<file path="src/rtl/seq_det_sched.sv">
// seq_det_sched: round-robin arbiter feeding one shared serial pattern detector.
// Optional per-channel match counters: define SEQ_DET_SCHED_MATCH_CNT_EN.
module seq_det_sched #(
  parameter int              NCH     = 4,
  parameter int              PW      = 4,
  parameter logic [PW-1:0]   PATTERN = 4'b1011
) (
  input  logic                     clk,
  input  logic                     rst,
  input  logic [NCH-1:0]           req,
  input  logic [NCH-1:0]           bit_in,
  input  logic [NCH-1:0]           flush,
  output logic [NCH-1:0]           gnt,
  output logic                     match_valid,
  output logic [$clog2(NCH)-1:0]   match_ch,
  output logic [NCH-1:0]           busy
`ifdef SEQ_DET_SCHED_MATCH_CNT_EN
  ,
  input  logic [$clog2(NCH)-1:0]   cnt_sel,
  input  logic                     cnt_clr,
  output logic [7:0]               cnt_out
`endif
);

  localparam int CW = $clog2(NCH);
  localparam int FW = $clog2(PW);
  localparam logic [FW-1:0] FMAX = FW'(PW - 1);

  logic [CW-1:0] r_ptr;
  logic [PW-2:0] r_hist [NCH];
  logic [FW-1:0] r_fill [NCH];
  logic [NCH-1:0] r_busy;
  logic          r_mv;
  logic [CW-1:0] r_mch;

  logic [NCH-1:0] w_elig;
  logic [NCH-1:0] w_gnt;
  logic [CW-1:0]  w_win;
  logic [CW-1:0]  w_idx;
  logic           w_any;
  logic           w_match;
  logic [PW-1:0]  w_sh  [NCH];
  logic [FW-1:0]  w_fnx [NCH];

  always_comb begin
    w_elig = req & ~flush;
    if (rst) w_elig = '0;
    w_gnt = '0;
    w_win = '0;
    w_idx = '0;
    w_any = 1'b0;
    for (int i = 0; i < NCH; i++) begin
      w_idx = CW'((int'(r_ptr) + i) % NCH);
      if (!w_any && w_elig[w_idx]) begin
        w_any = 1'b1;
        w_win = w_idx;
      end
    end
    if (w_any) w_gnt[w_win] = 1'b1;
  end

  always_comb begin
    for (int c = 0; c < NCH; c++) begin
      w_sh[c]  = {r_hist[c], bit_in[c]};
      w_fnx[c] = r_fill[c];
      if (flush[c])
        w_fnx[c] = '0;
      else if (w_gnt[c] && r_fill[c] != FMAX)
        w_fnx[c] = r_fill[c] + FW'(1);
    end
  end

  // overlap falls out naturally: history keeps shifting after a match
  assign w_match = w_any
                && (r_fill[w_win] == FMAX)
                && (w_sh[w_win] == PATTERN);

  always_ff @(posedge clk) begin
    if (rst) begin
      r_ptr  <= '0;
      r_mv   <= 1'b0;
      r_mch  <= '0;
      r_busy <= '0;
      for (int c = 0; c < NCH; c++) begin
        r_hist[c] <= '0;
        r_fill[c] <= '0;
      end
    end else begin
      if (w_any) r_ptr <= CW'((int'(w_win) + 1) % NCH);
      r_mv <= w_match;
      if (w_match) r_mch <= w_win;
      for (int c = 0; c < NCH; c++) begin
        if (flush[c])
          r_hist[c] <= '0;
        else if (w_gnt[c])
          r_hist[c] <= w_sh[c][PW-2:0];
        r_fill[c] <= w_fnx[c];
        r_busy[c] <= (w_fnx[c] != '0);
      end
    end
  end

  assign gnt         = w_gnt;
  assign match_valid = r_mv;
  assign match_ch    = r_mch;
  assign busy        = r_busy;

`ifdef SEQ_DET_SCHED_MATCH_CNT_EN
  logic [7:0] r_cnt [NCH];

  // clear wins over a same-cycle increment
  always_ff @(posedge clk) begin
    if (rst || cnt_clr) begin
      for (int c = 0; c < NCH; c++) r_cnt[c] <= '0;
    end else if (w_match && r_cnt[w_win] != 8'hFF) begin
      r_cnt[w_win] <= r_cnt[w_win] + 8'd1;
    end
  end

  assign cnt_out = r_cnt[cnt_sel];
`endif

endmodule

</file>
<file path="config.mk">
export PLATFORM = asap7
export DESIGN_NAME = seq_det_sched
export DESIGN_NICKNAME = d
export VERILOG_FILES = /design/src/rtl/seq_det_sched.sv
export SDC_FILE = /design/constraint.sdc
export NUM_CORES = 1
export LEC_CHECK = 0
export ABC_AREA = 1
export BUFFER_PORTS_ARGS = -buffer_cell BUFx2_ASAP7_75t_R
export CAP_MARGIN = 0
export CORE_MARGIN = 1
export CORE_UTILIZATION = 55
export CORNER = BC
export DETAILED_ROUTE_END_ITERATION = 10
export MAX_ROUTING_LAYER = M5
export PLACE_DENSITY = 0.75
export SLEW_MARGIN = 15
export SYNTH_ARGS = -nofsm -noshare
export SYNTH_HDL_FRONTEND = slang
export SYNTH_SLANG_ARGS = --single-unit
</file>
<file path="constraint.sdc">
# times in ps, capacitances in fF
create_clock -name clk -period 375 [get_ports clk]
set_clock_uncertainty 15 [all_clocks]
set_input_delay 37.5 -clock clk [delete_from_list [all_inputs] [get_ports clk]]
set_output_delay 37.5 -clock clk [all_outputs]
set_load 2 [all_outputs]
</file>
### Word level (Yosys, flattened, before mapping)

Memories as Yosys holds them, arrays and structs flattened.
Index checks and enable logic that the tools add are counted.

* muxes and demuxes: 74
* magnitude comparators: 7
* add/sub/neg operators: 8
* equal/unequal tests: 6
* reductions and logical operators: 17
* bitwise logic cells: 15

Operators with widths (count)
* 2-to-1 mux 1 bit: 40
* 2-to-1 mux 2 bit: 16
* 2-to-1 mux 3 bit: 8
* 2-to-1 mux 4 bit: 4
* less-than comparator 2 x 3 -> 1 bit (second input constant): 5
* adder 2 x 1 -> 2 bit (second input constant): 6
* bitwise OR 1 bit: 12
* logical AND 1 bit: 10
* binary-select mux 1 bit (select 2 bit): 4
* binary-select mux 4 bit (select 2 bit): 1
* != test 2 bit (second input constant): 4
* nonzero test 2 bit: 4
* adder 2 bit (second input constant): 2
* bitwise AND 4 bit: 1
* == test 4 bit (second input constant): 1
* inverter 4 bit: 1
* greater-or-equal comparator 3 bit (second input constant): 1
* zero test 1 bit: 3
* inverter 2 -> 3 bit: 1
* demux 1 bit (select 2 bit): 1
* == test 2 bit (second input constant): 1
* greater-or-equal comparator 2 x 1 -> 1 bit (second input constant): 1

* memories kept: 2
* output and inout bits: 11
* word-level logic and storage cells: 133
* flip-flop bits (word level): 9
* RAM bits: 20

Memories
* r_hist: depth 4, width 3, read ports 4, clocked after Yosys merged registers in 0, write ports 4, line 30 `logic [PW-2:0] r_hist [NCH];`
* r_fill: depth 4, width 2, read ports 5, clocked after Yosys merged registers in 0, write ports 4, line 31 `logic [FW-1:0] r_fill [NCH];`

### Longest topological paths before layout

* word-level depth: 25
* depth in mapped cells: 16
* mapped depth without buffers: 14

### Least setup slack after synthesis

Ideal clock, no wire load.

* path kind: register -> register
* from: register r_ptr[0]
* to: register r_mv, in the netlist match_valid
* buffers on the path: 2
* data required time: 345.0 ps
* slack: 78.6 ps
* arrival: 266.4 ps
* clock period less this slack: 296.4 ps
* stages on the path, launching flop included: 16
* cell sequence: DFFHQNx1 > BUFx6f > XOR2x2 > INVx3 > OAI21x1 > NAND2x2 > AOI21x1 > INVx2 > AOI21x1 > BUFx6f > NAND2x1 > AOI21x1 > NOR2x1 > INVx1 > AND3x1 > AND2x2

* cells in the longest elaborated chain, start to end: 18
* elaborated cells between the ends (all ways): 34

Ends and longest elaborated chain
* from (decl): line 29 `logic [CW-1:0] r_ptr;`
* from (signal assigned): line 89 `if (w_any) r_ptr <= CW'((int'(w_win) + 1) % NCH);`
* parallel branches: the longest is 17 deep, another holds adder 2 x 1 -> 2 bit
* logical AND 1 bit *: line 76 `&& (w_sh[w_win] == PATTERN);`
* to (signal assigned): line 90 `r_mv <= w_match;`
* to (decl): line 33 `logic r_mv;`

Mark *: on every way between the ends. The select of a mux whose other input is x is not followed.
A chain may end at the register's enable or synchronous reset.

### Final worst setup path

* from: register r_ptr[0]
* to: output gnt[0]

* cells in the longest elaborated chain, start to end: 17
* elaborated cells between the ends (all ways): 31

Ends and longest elaborated chain
* parallel branches: the longest is 16 deep, another holds less-than comparator 2 x 3 -> 1 bit
* 2-to-1 mux 4 bit *: line 59 `if (w_any) w_gnt[w_win] = 1'b1;`
* to (decl): line 13 `output logic [NCH-1:0] gnt,`

Marked as above.

==> flow_summary.yaml <==
critical_path:
  crit_cells: 10
  worstPathCellList: "XOR2x2, INVx3, OAI21x1, NAND2x2, NAND2x1, OAI21x1, NOR2x2, NAND2x2, NOR2x2, BUFx2"
  required_ps: 323
  critPathMaxFanout: 19
  path_class: "reg -> out"
  ff2ff_path_depth: 15
  critPathLaunchType: "register"
  cp.arrival_ps: 303
  reg2reg_slack_ps: 42
  cp_top_family: "simple AND/OR/NAND/NOR gates"
  cp-end-kind: "output port"
  slowest_delay_ps: 65
  crit_buf_inv: 2
  cp_slowest_cell: "DFFHQNx2"
logic_synthesis:
  seq_area_frac_synth_pct: 29.00
  avgSynthCellArea_um2: 0.1181
  yosys.cell_types.count: 28
  synth.net_count: 261
  ys_top_cells_by_count: "INVx1, DFFHQNx1, NAND2x1"
  ys_ff_latch: 29
  async_flop_share_pct: 0
  synth_most_common_cell: "INVx1"
  synthTopCellsByArea: "DFFHQNx1, AOI21x1, NAND2x1"
  yosys.area.top_type: "DFFHQNx1"
  yosysTopAreaCellShare_pct: 29.00
  synth-main-ff-cell: "DFFHQNx1"
  synthCells: 247
  yosys_warnings: 1
  synthesis.area_um2: 29.16
outcome:
  status: "complete, no violations"
global_routing:
  top_usage_layer: "M2"
  grt_max_degree: 21
  grt_use_m4_pct: 2.077
  use_m2_pct: 15.41
  grt_util_all_layers_pct: 9.613
  overflow: 0
  grt_pass1_wl_um: 826
  grt_util_m3_pct: 15.27
  grt_pass1_vias: 1959
layout:
  diodes: 0
  final_cells: 331
  area_delta_synth_final_pct: 13.95
  drive_above_1_share_pct: 25.81
  fin_util_pct: 65.41
  fin_nets: 292
clock_tree:
  cts-buffers-inserted: 5
  clock_path_buffers: 2
  cts_setup_buffers: 0
  clk_latency_ps: 37
  cts_tree: "done"
  cts_num_sinks: 29
  htree_levels: 2
  clk_pin_slew_ps: 23
  root_buffer: "BUFx2"
routing:
  ant_nets: 0
  routed_wirelength_um: 474
  wl_per_cell_um: 1.432
  via_per_inst: 6.233
  drtIter0Drc: 22
  vias: 2063
  drtPass1Iterations: 3
  drc: 0
power_and_ir_drop:
  p_leak_nw: 19.62
  peakVddDrop_v: 0.009086
  p_per_area_nw_per_um2: 28830
placed_design:
  place_inst: 319
  io_buffers: 24
  dp_hpwl_um: 396
  gp_congestion: 0.5782
die:
  std_cell_rows: 26
  die_w_um: 9.281
  core-area_um2: 50.80
  dieArea_um2: 86.14
  start_util_pct: 57.40
  die_h_um: 9.281
  io_pins: 25
job:
  maxCapViolCount: 0
min_path:
  hold-path-cell-count: 2
  hp-class: "in -> reg"
timing:
  finalCritPeriodShare_pct: 94.88
  setup_violations: 0
  drv_slew: 0
  min_period_ps: 355.8
  tightestPinTransition_ps: 69.20
  tns_ps: 0
  clock.fmax_mhz: 2811
  slew_headroom_pct: 78.38
  rsz0062_at_grt: "no"
  final-hold-violation-count: 0
-- where the power goes --
group	internal (W)	total (W)	leakage [nW]	switching, W
Sequential	0.000174	0.000195	4.79	0.0000213
Combinational	0.000210	0.000657	14.0	0.000447
Clock	0.0000610	0.000106	0.810	0.0000447
Total	0.000445	0.000958	19.6	0.000513
-- path summary, 6_finish.rpt --
path                                                from                       end
worst max register to register     r_ptr[0]$_SDFFE_PP0P_  match_ch[1]$_SDFFE_PP0P_
worst max-delay path               r_ptr[0]$_SDFFE_PP0P_                    gnt[0]
worst min register to register  match_ch[0]$_SDFFE_PP0P_  match_ch[0]$_SDFFE_PP0P_
worst min-delay path                                 rst  match_ch[0]$_SDFFE_PP0P_
-- timing repair --
item	4_1_cts	5_1_grt
setup endpoints to repair	0	1
hold endpoints to repair	4	0
hold buffers	4	0
resized for setup	0	1
-- routing by layer --
metal	vias up	routed length, um
M7	-	0
M6	0	0
M5	0	19
M4	20	28
M3	92	246
M2	1084	179
M1	867	-
-- kinds of logic after synthesis --
logic type      Yosys count  share of synthesized area, %
buf+inv                  57                         10.65
xor+xnor                  1                        0.5500
simple gates             92                         33.60
flops                    29                         29.00
compound gates           68                         26.20
-- sequential cells by signal (all words and copies together) (netlist names) --
signal / flops
busy: 4
match_ch: 2
match_valid: 1
r_fill: 8
r_hist: 12
r_ptr: 2
-- placed cells by master (no fill, tap or decap) --
master and n:
AND2x2 6, AND2x4 1, AND3x1 7, AND3x4 1, AO21x1 11, AO21x2 1
AO32x1 11, AOI21x1 23, AOI22x1 1, BUFx2 33, BUFx24 1, BUFx3 4
BUFx4f 1, DFFHQNx1 28, DFFHQNx2 1, INVx1 43, INVx2 4, INVx3 3
NAND2x1 26, NAND2x2 3, NAND3x1 6, NOR2x1 24, NOR2x2 8, NOR3x1 6
OA211x2 1, OA21x2 3, OAI21x1 15, OAI22x1 2, OR4x1 4, XOR2x2 1
-- final cells by class --
| class | count | area, um^2 |
|---|---|---|
| multi-input cells | 161 | 17.60 |
| fillers | 298 | 17.57 |
| flip-flops and latches | 29 | 8.471 |
| repair buffers | 32 | 2.391 |
| inverters | 49 | 2.260 |
| well taps | 52 | 1.516 |
| clock buffers | 7 | 0.9185 |
| clock inverters | 1 | 0.07290 |
-- per-stage QoR --
stage,total power (W),area [um^2],worst slack (ps),hold WS [ps]
floorplan,0.0007943,29.16,78.58,27.70
global placement,0.0008567,31.93,35.78,28.49
detailed placement,0.0008580,31.93,34.65,29.52
CTS,0.0009614,33.21,5.267,5.003
global route,0.0009955,33.23,6.512,4.063
finish,0.0009580,33.23,19.22,5.717
No activity file was read; power rests on OpenSTA's default activity.
